[config.mk]
export PLATFORM = ihp-sg13g2
export DESIGN_NAME = spi_cmd_handler
export DESIGN_NICKNAME = d
export VERILOG_FILES = /design/src/rtl/spi_pkg.sv /design/src/rtl/spi_status_reg.sv /design/src/rtl/spi_cmd_handler.sv
export SDC_FILE = /design/constraint.sdc
export NUM_CORES = 1
export LEC_CHECK = 0
export BUFFER_PORTS_ARGS = -buffer_cell sg13g2_buf_2
export CORE_UTILIZATION = 43
export DETAILED_ROUTE_END_ITERATION = 10
export GPL_TIMING_DRIVEN = 0
export PLACE_DENSITY_LB_ADDON = 0.12
export SLEW_MARGIN = 20
export SYNTH_ARGS = -nofsm -noshare
export SYNTH_HDL_FRONTEND = slang
export SYNTH_HIERARCHICAL = 1
export SYNTH_SLANG_ARGS = --single-unit
[constraint.sdc]
create_clock -name i_clk -period 2.6 [get_ports i_clk]
set_input_delay 0.39 -clock i_clk [delete_from_list [all_inputs] [get_ports i_clk]]
set_output_delay 0.39 -clock i_clk [all_outputs]
set_load 0.01 [all_outputs]
[src/rtl/spi_pkg.sv]
// Shared SPI command-layer types: command codes, register layouts and handler FSM states.
package spi_pkg;

  typedef enum logic [7:0] {
    CMD_VERSION           = 8'h00,
    CMD_READ_CONTACTOR    = 8'h01,
    CMD_READ_FEEDBACK     = 8'h02,
    CMD_READ_STATUS       = 8'h03,
    CMD_READ_SHUTDOWN     = 8'h04,
    CMD_WRITE_CONTACTOR   = 8'h81,
    CMD_WRITE_CONTROL     = 8'h82,
    CMD_WRITE_SHUTDOWN    = 8'h83,
    CMD_WRITE_PG_SHUTDOWN = 8'h84
  } spi_cmd_t;

  typedef struct packed {
    logic       feedback_timeout_error;
    logic       invalid_request;
    logic [5:0] rsvd;
  } status_reg_t;

  // Only the two defined control bits (data[7:6]); data[5:0] are reserved.
  typedef struct packed {
    logic reset_req;
    logic clear_errors;
  } control_reg_t;

  typedef struct packed {
    logic plus;
    logic minus;
  } contactor_data_t;

  typedef enum logic [1:0] {IDLE, ARG, DATA, DONE} handler_state_t;

  localparam int         SPI_FRAME_BYTES = 3;
  localparam logic [7:0] SPI_RESP_PAD    = 8'h00;

  function automatic logic is_known_cmd(input logic [7:0] c);
    case (c)
      CMD_VERSION, CMD_READ_CONTACTOR, CMD_READ_FEEDBACK, CMD_READ_STATUS,
      CMD_READ_SHUTDOWN, CMD_WRITE_CONTACTOR, CMD_WRITE_CONTROL,
      CMD_WRITE_SHUTDOWN, CMD_WRITE_PG_SHUTDOWN: return 1'b1;
      default: return 1'b0;
    endcase
  endfunction

  function automatic logic uses_index(input logic [7:0] c);
    case (c)
      CMD_READ_CONTACTOR, CMD_READ_FEEDBACK, CMD_WRITE_CONTACTOR: return 1'b1;
      default: return 1'b0;
    endcase
  endfunction

endpackage

[src/rtl/spi_status_reg.sv]
// Sticky error flags; a set in the same cycle as a clear leaves the flag set.
module spi_status_reg
  import spi_pkg::*;
(
  input  logic        i_clk,
  input  logic        i_rst_n,
  input  logic        i_set_fb_timeout,
  input  logic        i_set_invalid,
  input  logic        i_clear,
  output status_reg_t o_status
);

  logic r_fb_timeout;
  logic r_invalid;

  always_ff @(posedge i_clk) begin
    if (!i_rst_n) begin
      r_fb_timeout <= 1'b0;
      r_invalid    <= 1'b0;
    end else begin
      r_fb_timeout <= i_set_fb_timeout | (r_fb_timeout & ~i_clear);
      r_invalid    <= i_set_invalid    | (r_invalid    & ~i_clear);
    end
  end

  assign o_status = '{feedback_timeout_error: r_fb_timeout,
                      invalid_request:        r_invalid,
                      rsvd:                   6'b0};

endmodule

[src/rtl/spi_cmd_handler.sv]
// SPI command layer: decodes 3-byte CMD/ARG/DATA frames, holds command registers
// and returns one response byte per received byte.
module spi_cmd_handler
  import spi_pkg::*;
#(
  parameter int         NUM_CONTACTORS = 8,
  parameter logic [7:0] FPGA_VERSION   = 8'h01
) (
  input  logic                        i_clk,
  input  logic                        i_rst_n,
  input  logic                        i_cs_active,
  input  logic                        i_rx_valid,
  input  logic [7:0]                  i_rx_data,
  output logic [7:0]                  o_tx_data,
  output logic                        o_tx_load,
  input  logic [2*NUM_CONTACTORS-1:0] i_contactor_fb,
  input  logic                        i_shutdown_status,
  input  logic                        i_fb_timeout_pulse,
  output logic [2*NUM_CONTACTORS-1:0] o_contactor_cmd,
  output logic                        o_shutdown_req,
  output logic                        o_pg_shutdown,
  output logic                        o_reset_req
);

  localparam int         IDX_W = (NUM_CONTACTORS > 1) ? $clog2(NUM_CONTACTORS) : 1;
  localparam logic [8:0] NUM_C = 9'(NUM_CONTACTORS);

  handler_state_t                             r_state;
  logic                                       r_armed;
  logic [7:0]                                 r_cmd;
  logic [IDX_W-1:0]                           r_idx;
  logic                                       r_invalid;
  logic [7:0]                                 r_tx_data;
  logic                                       r_tx_load;
  contactor_data_t [NUM_CONTACTORS-1:0]       r_contactor;
  logic                                       r_shutdown_req;
  logic                                       r_pg_shutdown;
  logic                                       r_reset_req;

  contactor_data_t [NUM_CONTACTORS-1:0]       w_fb;
  status_reg_t                                w_status;
  control_reg_t                               w_ctrl;
  logic [IDX_W-1:0]                           w_rx_idx;
  logic                                       w_bad;
  logic                                       w_b2;
  logic                                       w_b3;
  logic                                       w_clear;
  logic [7:0]                                 w_rd_resp;

  assign w_fb     = i_contactor_fb;
  assign w_ctrl   = control_reg_t'(i_rx_data[7:6]);
  assign w_rx_idx = i_rx_data[IDX_W-1:0];
  assign w_b2     = i_cs_active && i_rx_valid && (r_state == ARG);
  assign w_b3     = i_cs_active && i_rx_valid && (r_state == DATA);
  // Byte-2 decode: r_cmd is already latched, the index is on the bus this cycle.
  assign w_bad    = !is_known_cmd(r_cmd) ||
                    (uses_index(r_cmd) && ({1'b0, i_rx_data} >= NUM_C));
  assign w_clear  = w_b3 && !r_invalid && (r_cmd == CMD_WRITE_CONTROL) && w_ctrl.clear_errors;

  spi_status_reg u_status (
    .i_clk            (i_clk),
    .i_rst_n          (i_rst_n),
    .i_set_fb_timeout (i_fb_timeout_pulse),
    .i_set_invalid    (w_b2 && w_bad),
    .i_clear          (w_clear),
    .o_status         (w_status)
  );

  always_comb begin
    w_rd_resp = SPI_RESP_PAD;
    if (!w_bad) begin
      case (r_cmd)
        CMD_VERSION:        w_rd_resp = FPGA_VERSION;
        CMD_READ_CONTACTOR: w_rd_resp = {6'b0, r_contactor[w_rx_idx]};
        CMD_READ_FEEDBACK:  w_rd_resp = {6'b0, w_fb[w_rx_idx]};
        CMD_READ_STATUS:    w_rd_resp = w_status;
        CMD_READ_SHUTDOWN:  w_rd_resp = {7'b0, i_shutdown_status};
        default:            w_rd_resp = SPI_RESP_PAD;
      endcase
    end
  end

  // r_armed holds off a new frame after reset until CS has been seen low.
  always_ff @(posedge i_clk) begin
    if (!i_rst_n) begin
      r_state        <= IDLE;
      r_armed        <= 1'b0;
      r_cmd          <= 8'h00;
      r_idx          <= '0;
      r_invalid      <= 1'b0;
      r_tx_data      <= 8'h00;
      r_tx_load      <= 1'b0;
      r_contactor    <= '0;
      r_shutdown_req <= 1'b0;
      r_pg_shutdown  <= 1'b0;
      r_reset_req    <= 1'b0;
    end else begin
      r_tx_load   <= 1'b0;
      r_reset_req <= 1'b0;
      if (!i_cs_active) begin
        r_state <= IDLE;
        r_armed <= 1'b1;
      end else if (i_rx_valid) begin
        case (r_state)
          IDLE: if (r_armed) begin
            r_cmd     <= i_rx_data;
            r_tx_data <= w_status;
            r_tx_load <= 1'b1;
            r_state   <= ARG;
          end
          ARG: begin
            r_idx     <= w_rx_idx;
            r_invalid <= w_bad;
            r_tx_data <= w_rd_resp;
            r_tx_load <= 1'b1;
            r_state   <= DATA;
          end
          DATA: begin
            r_tx_data <= SPI_RESP_PAD;
            r_tx_load <= 1'b1;
            r_state   <= DONE;
            if (!r_invalid) begin
              case (r_cmd)
                CMD_WRITE_CONTACTOR:   r_contactor[r_idx] <= i_rx_data[1:0];
                CMD_WRITE_CONTROL:     r_reset_req        <= w_ctrl.reset_req;
                CMD_WRITE_SHUTDOWN:    r_shutdown_req     <= i_rx_data[0];
                CMD_WRITE_PG_SHUTDOWN: r_pg_shutdown      <= i_rx_data[0];
                default: ;
              endcase
            end
          end
          default: ;
        endcase
      end
    end
  end

  assign o_tx_data       = r_tx_data;
  assign o_tx_load       = r_tx_load;
  assign o_contactor_cmd = r_contactor;
  assign o_shutdown_req  = r_shutdown_req;
  assign o_pg_shutdown   = r_pg_shutdown;
  assign o_reset_req     = r_reset_req;

endmodule
[ihp-sg13g2_excerpts/config.mk]
# Some lines of ihp-sg13g2/config.mk
# The design's config.mk overrides what is set with ?=.
export DONT_USE_CELLS += \
sg13g2_lgcp_1 \
sg13g2_sighold \
sg13g2_slgcp_1 \
sg13g2_dfrbp_2
export IO_PLACER_V ?= Metal2
export IO_PLACER_H ?= Metal3
export MIN_ROUTING_LAYER    ?= Metal2
export MAX_ROUTING_LAYER    ?= Metal5
[ihp-sg13g2_excerpts/tech.lef]
# Some lines of ihp-sg13g2/lef/sg13g2_tech.lef
LAYER Metal2
  TYPE ROUTING ;
  DIRECTION VERTICAL ;
  PITCH 0.48 ;
  WIDTH 0.20 ;
END Metal2
LAYER Metal3
  TYPE ROUTING ;
  DIRECTION HORIZONTAL ;
  PITCH 0.42 ;
  WIDTH 0.20 ;
END Metal3
LAYER Metal4
  TYPE ROUTING ;
  DIRECTION VERTICAL ;
  PITCH 0.48 ;
  WIDTH 0.20 ;
END Metal4
LAYER Metal5
  TYPE ROUTING ;
  DIRECTION HORIZONTAL ;
  PITCH 0.42 ;
  WIDTH 0.20 ;
END Metal5
# Some lines of ihp-sg13g2/lef/sg13g2_stdcell.lef
SITE CoreSite
  CLASS CORE ;
  SIZE 0.48 BY 3.78 ;
END CoreSite
[ihp-sg13g2_excerpts/setRC.tcl]
# Some lines of ihp-sg13g2/setRC.tcl
# kohm/um and pF/um, for estimates until the routed wires are extracted.
set_layer_rc -layer Metal2 -resistance 2.53519E-03 -capacitance 1.69121E-04
set_layer_rc -layer Metal3 -resistance 1.54329E-03 -capacitance 1.82832E-04
set_layer_rc -layer Metal4 -resistance 6.31424E-04 -capacitance 1.66454E-04
set_layer_rc -layer Metal5 -resistance 6.84051E-04 -capacitance 8.57431E-05
set_wire_rc -signal -resistance 2.07259E-03 -capacitance 1.73072E-04
set_wire_rc -clock -resistance 2.48603E-03 -capacitance 1.44812E-04
[ihp-sg13g2_excerpts/cells.lib]
/* An excerpt, not the whole library; the values are those that the flow read. Cells: for some kinds
   of gate, the type with the most total area after synthesis of the first run. Some cells of the
   worst setup path after synthesis of the first run are included. Some of that path's arcs have
   their delay table, with only the index points near the path's slews and loads. Of an arc's
   conditions, only those that set its delay on the path are kept. Everything else is left out. */
/* ihp-sg13g2/lib/sg13g2_stdcell_typ_1p20V_25C.lib */
library (sg13g2_stdcell_typ_1p20V_25C) {
  delay_model : table_lookup;
  capacitive_load_unit (1,pf);
  leakage_power_unit : "1pW";
  time_unit : "1ns";
  voltage_unit : "1V";
  input_threshold_pct_fall : 50;
  input_threshold_pct_rise : 50;
  nom_temperature : 25;
  nom_voltage : 1.2;
  output_threshold_pct_fall : 50;
  output_threshold_pct_rise : 50;
  slew_lower_threshold_pct_fall : 20;
  slew_lower_threshold_pct_rise : 20;
  slew_upper_threshold_pct_fall : 80;
  slew_upper_threshold_pct_rise : 80;
  operating_conditions (sg13g2_stdcell_typ_1p20V_25C) {
    process : 1;
    temperature : 25;
    voltage : 1.2;
  }
  lu_table_template (TIMING_DELAY_7x7ds1) {
    variable_1 : input_net_transition;
    variable_2 : total_output_net_capacitance;
  }
  cell (sg13g2_a221oi_1) {
    area : 14.5152;
    pin (Y) {
      direction : "output";
      function : "!((A1*A2)+(B1*B2)+C1)";
      max_capacitance : 0.3;
      timing () {
        related_pin : "B2";
        timing_sense : negative_unate;
        timing_type : combinational;
        when : "(A1 * !A2 * B1 * !C1)";
        cell_rise (TIMING_DELAY_7x7ds1) {
          index_1 ("0.0186, 0.0966");
          index_2 ("0.001, 0.0234");
          values ( \
            "0.107336, 0.3069", \
            "0.136267, 0.33759" \
          );
        }
      }
    }
    pin (A1) {
      direction : "input";
      capacitance : 0.00296655;
    }
    pin (A2) {
      direction : "input";
      capacitance : 0.00300247;
    }
    pin (B1) {
      direction : "input";
      capacitance : 0.00292453;
    }
    pin (B2) {
      direction : "input";
      capacitance : 0.00302059;
    }
    pin (C1) {
      direction : "input";
      capacitance : 0.0028559;
    }
  }
  cell (sg13g2_and2_1) {
    area : 9.072;
    cell_leakage_power : 137.61;
    pin (X) {
      direction : "output";
      function : "(A*B)";
      max_capacitance : 0.3;
    }
    pin (A) {
      direction : "input";
      capacitance : 0.00254256;
    }
    pin (B) {
      direction : "input";
      capacitance : 0.00253612;
    }
  }
  cell (sg13g2_buf_1) {
    area : 7.2576;
    cell_leakage_power : 110.317;
    pin (X) {
      direction : "output";
      function : "A";
      max_capacitance : 0.3;
      timing () {
        related_pin : "A";
        timing_sense : positive_unate;
        timing_type : combinational;
        cell_rise (TIMING_DELAY_7x7ds1) {
          index_1 ("0.0186, 0.0966, 0.174");
          index_2 ("0.0234, 0.039");
          values ( \
            "0.115315, 0.158891", \
            "0.149228, 0.192875", \
            "0.170779, 0.214343" \
          );
        }
      }
    }
    pin (A) {
      direction : "input";
      capacitance : 0.00226339;
    }
  }
  cell (sg13g2_dfrbpq_1) {
    area : 48.9888;
    cell_leakage_power : 510.516;
    pin (Q) {
      direction : "output";
      function : "IQ";
      max_capacitance : 0.3;
    }
    pin (CLK) {
      direction : "input";
      capacitance : 0.00276968;
    }
    pin (D) {
      direction : "input";
      capacitance : 0.00141962;
    }
    pin (RESET_B) {
      direction : "input";
      capacitance : 0.00508666;
    }
    ff (IQ,IQN) {
      clear : "RESET_B'";
      clocked_on : "CLK";
      next_state : "D";
    }
  }
  cell (sg13g2_mux2_1) {
    area : 18.144;
    cell_leakage_power : 246.339;
    pin (X) {
      direction : "output";
      function : "(!S*A0)+(S*A1)";
      max_capacitance : 0.3;
      timing () {
        related_pin : "A1";
        timing_sense : positive_unate;
        timing_type : combinational;
        cell_fall (TIMING_DELAY_7x7ds1) {
          index_1 ("0.0186, 0.0966");
          index_2 ("0.001, 0.0234, 0.039");
          values ( \
            "0.0969935, 0.171768, 0.209285", \
            "0.128675, 0.204437, 0.242149" \
          );
        }
      }
    }
    pin (A0) {
      direction : "input";
      capacitance : 0.00278055;
    }
    pin (A1) {
      direction : "input";
      capacitance : 0.00288461;
    }
    pin (S) {
      direction : "input";
      capacitance : 0.00505031;
    }
  }
  cell (sg13g2_mux4_1) {
    area : 38.1024;
    pin (X) {
      direction : "output";
      function : "(A0*(!S0*!S1))+(A1*(S0*!S1))+(A2*(!S0*S1))+(A3*(S0*S1))";
      max_capacitance : 0.3;
      timing () {
        related_pin : "S0";
        timing_sense : negative_unate;
        timing_type : combinational;
        when : "(A2 * !A3 * S1)";
        cell_fall (TIMING_DELAY_7x7ds1) {
          index_1 ("0.0966, 0.174, 0.3294");
          index_2 ("0.001, 0.0234, 0.039");
          values ( \
            "0.234428, 0.315231, 0.355565", \
            "0.259685, 0.3404, 0.380296", \
            "0.296848, 0.377372, 0.417106" \
          );
        }
      }
    }
    pin (A0) {
      direction : "input";
      capacitance : 0.0027824;
    }
    pin (A1) {
      direction : "input";
      capacitance : 0.00275974;
    }
    pin (A2) {
      direction : "input";
      capacitance : 0.00278105;
    }
    pin (A3) {
      direction : "input";
      capacitance : 0.00284281;
    }
    pin (S0) {
      direction : "input";
      capacitance : 0.00824878;
    }
    pin (S1) {
      direction : "input";
      capacitance : 0.00501805;
    }
  }
}
======== Yosys cells after proc, flatten, opt, wreduce, memory -nomap -nowiden ========
Index checks and enable logic that the tools add are counted.
storage, ports and cells
  register bits ........................... 45
  bits of input ports ..................... 30
  output and inout bits ................... 28
operators by class
  magnitude comparators ................... 4
  equal/unequal tests ..................... 11
  mux-type cells .......................... 17
  bitwise operators ....................... 11
  reduce and logical (&&, ||, !) cells .... 28
operators by type and width
  operator                                                            count
  case mux 8 bit (5 select lines)                                     1
  == test 8 bit (second input constant)                               4
  case mux 8 bit (3 select lines)                                     1
  bitwise mux 16 bit                                                  1
  == test 8 x 2 -> 1 bit (second input constant)                      2
  two-way mux 8 bit                                                   2
  AND reduction 5 bit                                                 3
  binary-select mux 2 bit (select 3 bit)                              2
  logical AND 1 bit                                                   9
  AND reduction 3 bit                                                 3
  OR reduction 9 bit                                                  1
  == test 8 x 1 -> 1 bit (second input constant)                      1
  == test 8 x 3 -> 1 bit (second input constant)                      1
  greater-or-equal comparator 8 x 4 -> 1 bit (second input constant)  1
  zero test 8 bit                                                     1
  less-than comparator 3 x 4 -> 1 bit (second input constant)         2
  two-way mux 2 bit                                                   4
  AND reduction 4 bit                                                 2
  inverter 1 bit                                                      7
  demux 2 bit (select 3 bit)                                          1
  case mux 2 bit (3 select lines)                                     1
  OR reduction 6 bit                                                  1
  greater-or-equal comparator 3 x 1 -> 1 bit (second input constant)  1
  two-way mux 1 bit                                                   3
  other kinds (13)                                                    16

======== Logic depth before layout (Yosys ltp) ========
Gate-level depths: netlist of the first run.
  word-level depth ........................ 8
  gate-level depth with buffers ........... 7
  depth with buffers taken out ............ 7

======== Hierarchy ========
The synthesis of the first run kept the hierarchy.
by module, submodules not included
  module           instances  cells each  area each (sq um)  seq. area each (sq um)
  spi_cmd_handler  1          239         4377.9             2106.5
  spi_status_reg   1          19          223.2              98.0

======== Least setup slack after synthesis of the first run ========
OpenSTA, ideal clock, no wires.
  path kind ............................... input-to-reg
  from .................................... input i_rx_data[0]
  to ...................................... register r_tx_data[1] (netlist: o_tx_data[1])
  library setup time ...................... 133 ps
  arrival time ............................ 1119 ps
  data required time ...................... 2467 ps
  setup slack ............................. 1348 ps
  stages .................................. 5
  path buffers ............................ 1
  path through ............................ buf_1 -> mux4_1 -> mux2_1 -> a221oi_1 -> a221oi_1
on the way
  cells in the longest elaborated chain, start to end .. 5
  elaborated cells between the ends (all ways) .. 10
  classes of those cells .................. order compare (1); mux (7); reduce/logical (2)
RTL lines
  element                                                                     RTL line                                      source
  start: declaration                                                          spi_cmd_handler.sv:13                         input logic [7:0] i_rx_data,
  greater-or-equal comparator 8 x 4 -> 1 bit (tied with other cells)          spi_cmd_handler.sv:57                         (uses_index(r_cmd) && ({1'b0, i_rx_data} >= NUM_C));
  logical AND 1 bit (tied with other cells)                                   spi_cmd_handler.sv:57
  logical OR 1 bit / case mux 8 bit (5 select lines) (equally long branches)  spi_cmd_handler.sv:56, spi_cmd_handler.sv:72
  two-way mux 8 bit *                                                         spi_cmd_handler.sv:71                         if (!w_bad) begin
  case mux 8 bit (3 select lines) *                                           spi_cmd_handler.sv:104                        case (r_state)
  end signal: assignment                                                      spi_cmd_handler.sv:107                        r_tx_data <= w_status;
  end signal: assignment                                                      spi_cmd_handler.sv:114                        r_tx_data <= w_rd_resp;
  end: declaration                                                            spi_cmd_handler.sv:33                         logic [7:0] r_tx_data;
Mark *: on every way between the ends. The rest lies on a longest branch, timed or not. The select of a mux whose other input is x is not followed.
A chain may end at the register's enable or synchronous reset.

======== Worst setup path in the final report of the first run ========
Same ends and word-level chain as after synthesis.

======== Cells and area after synthesis of the first run, for the excerpt's cell types ========
instances and area
  library cell      count  area (sq um)
  dfrbpq_1          45     2204.5
  mux2_1            29     526.2
  and2_1            36     326.6
  mux4_1            7      266.7
  buf_1             16     116.1
  a221oi_1          3      43.5
  other types (23)  122    1117.4
  total             258    4601.1

======== Worst setup path after synthesis of the first run, arc by arc ========
OpenSTA, ideal clock, no wires.
launch
  path kind ............................... input-to-reg
  input arrival ........................... 0.3900 ns
arcs
  library cell  timing arc  transitions   input transition (ns)  fanout  load capacitance (pF)  cell delay (ns)  arrival at the output (ns)
  buf_1         A -> X      rise -> rise  0.0000                 10      0.0354                 0.1406           0.5306
  mux4_1        S0 -> X     rise -> fall  0.1518                 1       0.0028                 0.2591           0.7897
  mux2_1        A1 -> X     fall -> fall  0.0394                 1       0.0030                 0.1120           0.9017
  a221oi_1      B2 -> Y     fall -> rise  0.0355                 1       0.0031                 0.1322           1.0339
  a221oi_1      B2 -> Y     rise -> fall  0.1090                 1       0.0014                 0.0853           1.1192
end of the path
  arrival time ............................ 1.1192 ns
  data required time ...................... 2.4667 ns
  setup slack ............................. 1.3475 ns

==> impl_metrics.csv, run 1 <==
group,metric,value,unit
layout,n_antenna_cell,0,
clock_tree,cts.htree.levels,3,
clock_tree,cts_resized,0,
setup_path,reg2reg_depth,6,
placed_design,place_congestion,0.516,
timing,slew_violations,0,
setup_path,worstSetupEndpoint,"o_tx_data[1]",
logic_synthesis,synth-seq-cells,45,
route,metal4_length,93,um
status,status,"finished clean",
setup_path,worst_ep_arrival_time,1450,ps
setup_path,cp_slowest_cell,"mux4_1",
timing,min_period_over_period,52.1,%
clock_tree,clk_pin_slew,40,ps
logic_synthesis,yosys_warnings,4,
timing,finalSetupViolCount,0,
layout,multi_input_area,2170,um^2
route,drt_iter0_markers,135,
floorplanning,die_area,19200,um^2
setup_path,path_cells,"buf_2 -> buf_1 -> buf_1 -> mux4_1 -> mux2_1 -> a221oi_1 -> a221oi_1",
logic_synthesis,synthCells,258,
layout,utilization,56.3,%
logic_synthesis,yosys.area.top_type,"dfrbpq_1",
timing,rsz0062_at_grt,"no",
setup_path,critPathLaunch,"i_rx_data[0]",
route,post_drt_wl_per_cell,23.9,um
floorplanning,rows,26,
flow_run,drv_cap,0,
hold_path,hold_path_class,"reg -> reg",
route,antenna_left,0,
layout,drive_above_1_share,19.8,%
power,leakage,0.300,uW
setup_path,critPathMaxStageDelay,290,ps
route,first_pass_iters,4,
logic_synthesis,synth_cell_types,29,
grt,overflow,0,
clock_tree,cts_tree,"done",
clock_tree,root_buffer,"buf_4",
logic_synthesis,syn_area_per_cell,17.8,um^2
floorplanning,initial_core_util,45.6,%
layout,seq_area,2200,um^2
setup_path,start_kind,"input pin",
power,vdd_drop_max,2810,uV
grt,grt_start_max_net_pins,9,
floorplanning,pin_count,58,
clock_tree,clockBufferDepth,2,
grt,grt_pass1_vias,2250,
grt,antenna_found_initial,0,
grt,grt_pass1_wl,14800,um
clock_tree,post-cts-setup-buffer-count,0,
setup_path,r2r_slack,1280,ps
timing,finalHoldViolations,0,
timing,clock-skew-final,4.40,ps
placed_design,dp.final_hpwl,7400,um
clock_tree,clk_latency,230,ps
route,via_count,2045,
clock_tree,numCtsBuffers,9,
floorplanning,die_w,138,um
route,drc_errors,0,
route,wl_metal2,4910,um
route,dr_wl_metal3,4180,um
timing,final.min_clock_period,1350,ps
floorplanning,core_region_area,10100,um^2
logic_synthesis,seq_area_frac_synth,47.9,%
floorplanning,die_y,138,um
timing,setup_tns,0,ps
setup_path,r2r_end,"o_contactor_cmd[12]",
clock_tree,cts.sinks,45,
timing,drv_fanout,0,
floorplanning,nWellTaps,0,
power,total_power,1340,uW
layout,areaGrowthSynthToFinish,23.4,%
setup_path,worstReg2RegStart,"r_state[1]",
setup_path,cp-end-kind,"register",
logic_synthesis,yosys-top-cells-area,"dfrbpq_1 (48%), mux2_1 (11%), and2_1 (7.1%), mux4_1 (5.8%), buf_1 (2.5%)",
timing,max_slew.worst_pin.slew,314,ps
power,power.density,236,nW/um^2
timing,max-slew-margin-rel,87.5,%
layout,fillers,570,
logic_synthesis,syn_area,4600,um^2
route,vias_per_cell,5.33,
setup_path,crit_fanout,8,
clock_tree,ctsHoldBuffers,0,
placed_design,port_buffers,57,
setup_path,crit_required,2700,ps
logic_synthesis,yosys.area.top_type_share,47.9,%
route,wirelength,9190,um
setup_path,crit_type,"in -> reg",
timing,timing.fmax,739,MHz
layout,nets,413,
grt,track_usage,6.93,%
==> registers in the layout, indices dropped and copies added (netlist names) <==
signal,count
o_contactor_cmd,16
o_pg_shutdown,1
o_reset_req,1
o_shutdown_req,1
o_tx_data,8
o_tx_load,1
r_armed,1
r_cmd,8
r_idx,3
r_invalid,1
r_state,2
u_status/r_fb_timeout,1
u_status/r_invalid,1
==> layer usage <==
| metal | vias to the layer above | global-route usage [%] | part of all wire [%] |
|---|---|---|---|
| Metal1 | 1130 | - | - |
| Metal2 | 900 | 17.0 | 53 |
| Metal3 | 15 | 11.4 | 46 |
| Metal4 | 0 | 0 | 1.0 |
| Metal5 | - | 0 | 0 |
==> report_power, final <==
part,switching (uW),internal [uW]
sequential,5.57,946
combinational,55.0,51.9
clock,154,131
total,214,1130
==> synth_stat cells <==
| cell type | number |
|---|---|
| a21o_1 | 2 |
| a21oi_1 | 11 |
| a221oi_1 | 3 |
| a22oi_1 | 6 |
| and2_1 | 36 |
| and2_2 | 1 |
| and3_1 | 5 |
| and4_1 | 2 |
| buf_1 | 16 |
| buf_2 | 3 |
| dfrbpq_1 | 45 |
| inv_1 | 12 |
| mux2_1 | 29 |
| mux4_1 | 7 |
| nand2_1 | 9 |
| nand2b_1 | 12 |
| nand2b_2 | 2 |
| nand3_1 | 5 |
| nand4_1 | 5 |
| nor2_1 | 8 |
| nor2_2 | 1 |
| nor2b_1 | 11 |
| nor2b_2 | 1 |
| nor3_1 | 10 |
| nor3_2 | 2 |
| nor4_1 | 1 |
| o21ai_1 | 10 |
| tiehi | 2 |
| tielo | 1 |
==> cell type report <==
cell class	count	area share [%]
Sequential cell	45	38.8
Multi-Input combinational cell	179	38.1
Timing Repair Buffer	66	10.3
Tie cell	51	6.52
Buffer	19	2.52
Clock buffer	9	2.30
Inverter	12	1.15
Clock inverter	3	0.288
==> layout by cell type, fill, tap and decap left out, drive strengths merged <==
cell	netlist	final
a21o	2	2
a21oi	11	11
a221oi	3	3
a22oi	6	6
and2	37	37
and3	5	5
and4	2	2
buf	19	94
dfrbpq	45	45
inv	12	15
mux2	29	29
mux4	7	7
nand2	9	9
nand2b	14	14
nand3	5	5
nand4	5	5
nor2	9	9
nor2b	12	12
nor3	12	12
nor4	1	1
o21ai	10	10
tiehi	2	45
tielo	1	6
==> critical path: cells and delay by family <==
kind,cells,cell delay [ps]
compound gates,2,250
buf+inv,3,390
mux,2,420
==> stage by stage <==
stage / cells / hold slack (ps) / setup slack, ps / cell area, um^2
floorplan: 306 / 275 / 1350 / 4950
global placement: 363 / 290 / 1090 / 5470
detailed placement: 372 / 295 / 1020 / 5530
CTS: 384 / 304 / 1260 / 5680
global route: 384 / 303 / 1100 / 5680
finish: 384 / 308 / 1250 / 5680
==> worst min path at each step <==
stage,startpoint,end,depth (start not counted)
final,u_status/r_fb_timeout,u_status/r_fb_timeout,2
after global routing,i_fb_timeout_pulse,u_status/r_fb_timeout,3
after CTS,i_fb_timeout_pulse,u_status/r_fb_timeout,3
after detailed placement,u_status/r_fb_timeout,u_status/r_fb_timeout,2
after global placement,u_status/r_invalid,u_status/r_invalid,2
after floorplan,u_status/r_fb_timeout,u_status/r_fb_timeout,2
==> kinds of logic after synthesis <==
family                 Yosys count  synth area share, %
buffers and inverters           31                 4.53
and+or+nand+nor                111                 22.8
other                            3                0.473
DFF                             45                 47.9
muxes                           36                 17.2
AOI/OAI and AO/OA               32                 7.05
Power figures use the tool's default switching activity.
==> run 2: changes to the inputs <==
- clock period: 2.6 -> 1.2 ns (I/O delays scaled with it)
==> impl_metrics.csv, run 2 (synthesis gave the netlist of run 1 again) <==
group,metric,value,unit
status,status,"complete, but fails checks",
status,violations,"setup timing",
timing,max_slew.worst_pin.slew,326,ps
setup_path,start_kind,"register",
layout,n_antenna_cell,0,
layout,utilization,58.4,%
hold_path,hp-start,"i_fb_timeout_pulse",
placed_design,port_buffers,57,
hold_path,hold_path_class,"in -> reg",
layout,largest_reg_flops,16,
clock_tree,clockBufferDepth,2,
setup_path,crit_required,1310,ps
grt,grt_start_max_net_pins,9,
layout,layout_common_cells,"buf_2 (64), tiehi (45), dfrbpq_1 (38)",
timing,clock-skew-final,6.14,ps
timing,final.min_clock_period,1210,ps
placed_design,place_congestion,0.516,
layout,areaGrowthSynthToFinish,28.1,%
floorplanning,die_y,138,um
route,wirelength,9580,um
power,power.density,496,nW/um^2
power,switching_power,471,uW
power,power_report.internal_total,2460,uW
setup_path,crit_type,"reg -> reg",
timing,drv_fanout,0,
timing,timing.fmax,829,MHz
floorplanning,pin_count,58,
clock_tree,numCtsBuffers,9,
timing,finalSetupViolCount,1,
timing,rsz0062_at_grt,"yes",
placed_design,dp.final_hpwl,7400,um
floorplanning,initial_core_util,45.6,%
timing,finalHoldViolations,0,
floorplanning,die_w,138,um
grt,track_usage,7.17,%
layout,final_common_cell,"buf_2",
clock_tree,clk_pin_slew,40,ps
floorplanning,core_region_area,10100,um^2
clock_tree,cts.sinks,45,
power,power_frac_seq,70.5,%
grt,antenna_found_initial,0,
setup_path,worst_ep_arrival_time,1320,ps
power,switching_share,16.1,%
grt,grt_pass1_wl,15300,um
layout,nets,429,
setup_path,cp-end-kind,"register",
timing,max-slew-margin-rel,87.0,%
timing,setup_ws,-5.64,ps
route,via_count,2102,
clock_tree,cts_tree,"done",
timing,min_period_over_period,100,%
setup_path,critPathLaunch,"r_state[1]",
grt,overflow,0,
clock_tree,clk_latency,230,ps
timing,slew_violations,0,
timing,whs,108,ps
power,leakage,0.290,uW
flow_run,drv_cap,0,
layout,drive_above_1_share,25.3,%
floorplanning,rows,26,
setup_path,crit_fanout,4,
floorplanning,nWellTaps,0,
route,drc_errors,0,
power,vdd_drop_max,4870,uV
floorplanning,die_area,19200,um^2
grt,grt_pass1_vias,2320,
clock_tree,root_buffer,"buf_4",
route,vias_per_cell,5.26,
route,drt_iter0_markers,114,
route,post_drt_wl_per_cell,24.0,um
power,comb_power_share,8.4,%
route,antenna_left,0,
power,clkPwrFrac,21.1,%
setup_path,worstReg2RegStart,"r_state[1]",
clock_tree,cts.htree.levels,3,
route,first_pass_iters,4,
-- run 2: cell types whose count changed in the layout (fill, tap and decap cells not counted), moves of 2 or more --
| cell | change |
|---|---|
| a21oi_1 | -2 |
| a21oi_2 | +2 |
| buf_1 | +11 |
| buf_2 | +4 |
| dfrbpq_1 | -7 |
| dfrbpq_2 | +7 |
| nor2_1 | -2 |
| nor2_2 | +2 |
| nor2b_1 | -2 |
| nor2b_2 | +2 |
| nor3_1 | -5 |
| nor3_2 | +5 |
-- run 2: power by group through the flow --
stage,logic [uW],clock network [uW],registers (uW)
after global routing,272,699,2060
after detailed placement,229,0,2090
final,245,618,2060
after floorplan,143,0,2090
after global placement,219,0,2090
after CTS,237,643,2060
-- run 2: metrics by stage --
stage                     std cells  setup TNS (ps)  area [um^2]  total power [uW]  setup slack [ps]
after detailed placement        372           -3390         5530              2320              -170
after CTS                       394           -21.7         5820              2940             -11.7
after global routing            400           -2170         5890              3030              -143
after global placement          363           -1450         5470              2310              -106
after floorplan                 306               0         4950              2230              91.3
final                           400           -5.64         5890              2930             -5.64
-- run 2: timing repair --
action                                  4_1_cts  5_1_grt
hold buffers                                  0        0
pin swaps                                     6       16
setup buffers                                10        9
gates resized for setup                      14        9
endpoints found under the setup margin       27       32
-- run 2: layout make-up --
type                    count  area [um^2]
fillers                   557         4200
multi-input cells         179         2240
flip-flops and latches     45         2220
repair buffers             82          713
tie cells                  51          370
plain buffers              19          143
clock buffers               9          131
inverters                  12         65.3
clock inverters             3         16.3
-- run 2: worst paths after layout --
kind	to	slack, ps	cells past startpoint
min	u_status/r_fb_timeout	110	3
min reg2reg	u_status/r_fb_timeout	310	2
max reg2reg	o_contactor_cmd[14]	-6	6
max	o_contactor_cmd[14]	-6	6
-- run 2: routing by layer --
metal / up-vias / wire length, um / track usage [%]
Metal5: - / 0 / 0
Metal4: 0 / 107 / 0
Metal3: 21 / 4290 / 11.6
Metal2: 915 / 5180 / 17.8
Metal1: 1166 / - / -
-- run 2: critical path: stages (launching register included) --
cell,delay (ps)
dfrbpq_2,200
nor2b_2,130
nand4_1,170
nor2_2,110
and2_2,150
nand3_1,160
mux2_1,170
==> run 3: changes to the inputs <==
- RECOVER_POWER: not set -> 25
==> impl_metrics.csv, run 3 (synthesis gave the netlist of run 1 again) <==
group,metric,value,unit
status,status,"complete, but fails checks",
status,violations,"setup timing",
timing,min_period_over_period,100,%
power,power.density,498,nW/um^2
layout,layout_common_cells,"buf_2 (53), buf_1 (47), tiehi (45)",
setup_path,reg2reg_depth,6,
layout,fillers,557,
clock_tree,clk_pin_slew,40,ps
route,vias_per_cell,5.28,
timing,finalHoldViolations,0,
clock_tree,cts.sinks,45,
layout,final_common_cell,"buf_2",
floorplanning,core_region_area,10100,um^2
floorplanning,die_area,19200,um^2
timing,slew_violations,0,
clock_tree,cts.htree.levels,3,
power,switching_share,16.1,%
route,drt_iter0_markers,116,
grt,grt_pass1_vias,2320,
route,wirelength,9570,um
floorplanning,die_y,138,um
floorplanning,pin_count,58,
placed_design,placed_area,5530,um^2
power,switching_power,471,uW
timing,final.min_clock_period,1200,ps
setup_path,worstReg2RegStart,"r_state[1]",
floorplanning,die_w,138,um
setup_path,critPathLaunch,"r_state[1]",
power,power_report.internal_total,2450,uW
placed_design,place_inst,372,
hold_path,hold_path_class,"in -> reg",
timing,setup_tns,-0.558,ps
grt,grt_pass1_wl,15300,um
placed_design,place_congestion,0.516,
power,leakage,0.291,uW
setup_path,cp-end-kind,"register",
timing,setup_ws,-0.558,ps
grt,track_usage,7.17,%
setup_path,r2r_slack,-0.6,ps
setup_path,r2r_end,"o_contactor_cmd[14]",
floorplanning,rows,26,
layout,nets,429,
layout,largest_reg_flops,16,
power,clkPwrFrac,21.1,%
grt,antenna_found_initial,0,
route,drc_errors,0,
timing,max_slew.worst_pin.slew,318,ps
timing,timing.fmax,833,MHz
flow_run,drv_cap,0,
clock_tree,root_buffer,"buf_4",
setup_path,start_kind,"register",
timing,finalSetupViolCount,1,
timing,max-slew-margin-rel,87.3,%
layout,n_antenna_cell,0,
power,comb_power_share,8.3,%
setup_path,crit_type,"reg -> reg",
power,power_frac_seq,70.5,%
setup_path,crit_required,1310,ps
power,vdd_drop_max,4870,uV
clock_tree,cts_tree,"done",
setup_path,worst_ep_arrival_time,1310,ps
layout,stdcell_count,400,
grt,grt_start_max_net_pins,9,
layout,areaGrowthSynthToFinish,27.7,%
route,first_pass_iters,4,
timing,clock-skew-final,6.14,ps
clock_tree,numCtsBuffers,9,
route,post_drt_wl_per_cell,23.9,um
clock_tree,clockBufferDepth,2,
layout,fin_area,5880,um^2
floorplanning,nWellTaps,0,
route,via_count,2111,
placed_design,dp_slack,-170,ps
timing,rsz0062_at_grt,"yes",
timing,whs,108,ps
timing,drv_fanout,0,
floorplanning,initial_core_util,45.6,%
setup_path,worstSetupEndpoint,"o_contactor_cmd[14]",
route,antenna_left,0,
placed_design,port_buffers,57,
layout,multi_input_area,2240,um^2
layout,drive_above_1_share,22.5,%
layout,seq_area,2220,um^2
setup_path,crit_fanout,4,
placed_design,dp.final_hpwl,7400,um
clock_tree,clk_latency,230,ps
grt,overflow,0,
run 3: cell count changes in the layout (fill, tap and decap cells not counted):
cell / previous run / this run
buf_2: 64 / 53
buf_1: 36 / 47
run 3: layer usage:
layer	track usage [%]	wire, um	vias to the layer above
Metal5	0	0	-
Metal4	0	107	0
Metal3	11.6	4300	23
Metal2	17.8	5160	922
Metal1	-	-	1166
run 3: worst max-delay path: stages (launching register included):
cell and delay (ps):
dfrbpq_2 200, nor2b_2 120, nand4_1 170, nor2_2 110, and2_2 150, nand3_1 160
mux2_1 170
run 3: metrics by stage:
step           utilization [%]  power [uW]
2_1_floorplan                -        2230
3_3_place_gp              54.2        2310
3_5_place_dp              54.8        2320
4_1_cts                   57.6        2940
5_1_grt                   58.2        3030
6_report                  58.2        2930
run 3: final cells by class:
class,instances,share of cell area [%]
Clock buffer,9,2.22
Buffer,19,2.44
Timing Repair Buffer,82,11.8
Clock inverter,3,0.278
Sequential cell,45,37.7
Multi-Input combinational cell,179,38.1
Tie cell,51,6.30
Inverter,12,1.11
run 3: worst min-delay path by stage:
stage / start / endpoint / cells past startpoint
global route: i_fb_timeout_pulse / u_status/r_fb_timeout / 3
floorplan: i_rx_data[7] / o_reset_req / 1
detailed placement: u_status/r_fb_timeout / u_status/r_fb_timeout / 2
global placement: u_status/r_invalid / u_status/r_invalid / 2
finish: i_fb_timeout_pulse / u_status/r_fb_timeout / 3
CTS: i_fb_timeout_pulse / u_status/r_fb_timeout / 3
run 3: power groups by stage:
stage | Combinational [uW] | Sequential (uW) | Clock [uW]
2_1_floorplan | 143 | 2090 | 0
3_3_place_gp | 219 | 2090 | 0
3_5_place_dp | 229 | 2090 | 0
5_1_grt | 271 | 2060 | 699
6_report | 244 | 2060 | 618
4_1_cts | 237 | 2060 | 643
run 3: timing repair:
action | 4_1_cts | 5_1_grt
setup endpoints to repair | 27 | 32
gates resized for setup | 14 | 9
setup buffers | 10 | 9
pin swaps | 6 | 16
hold buffers | 0 | 0
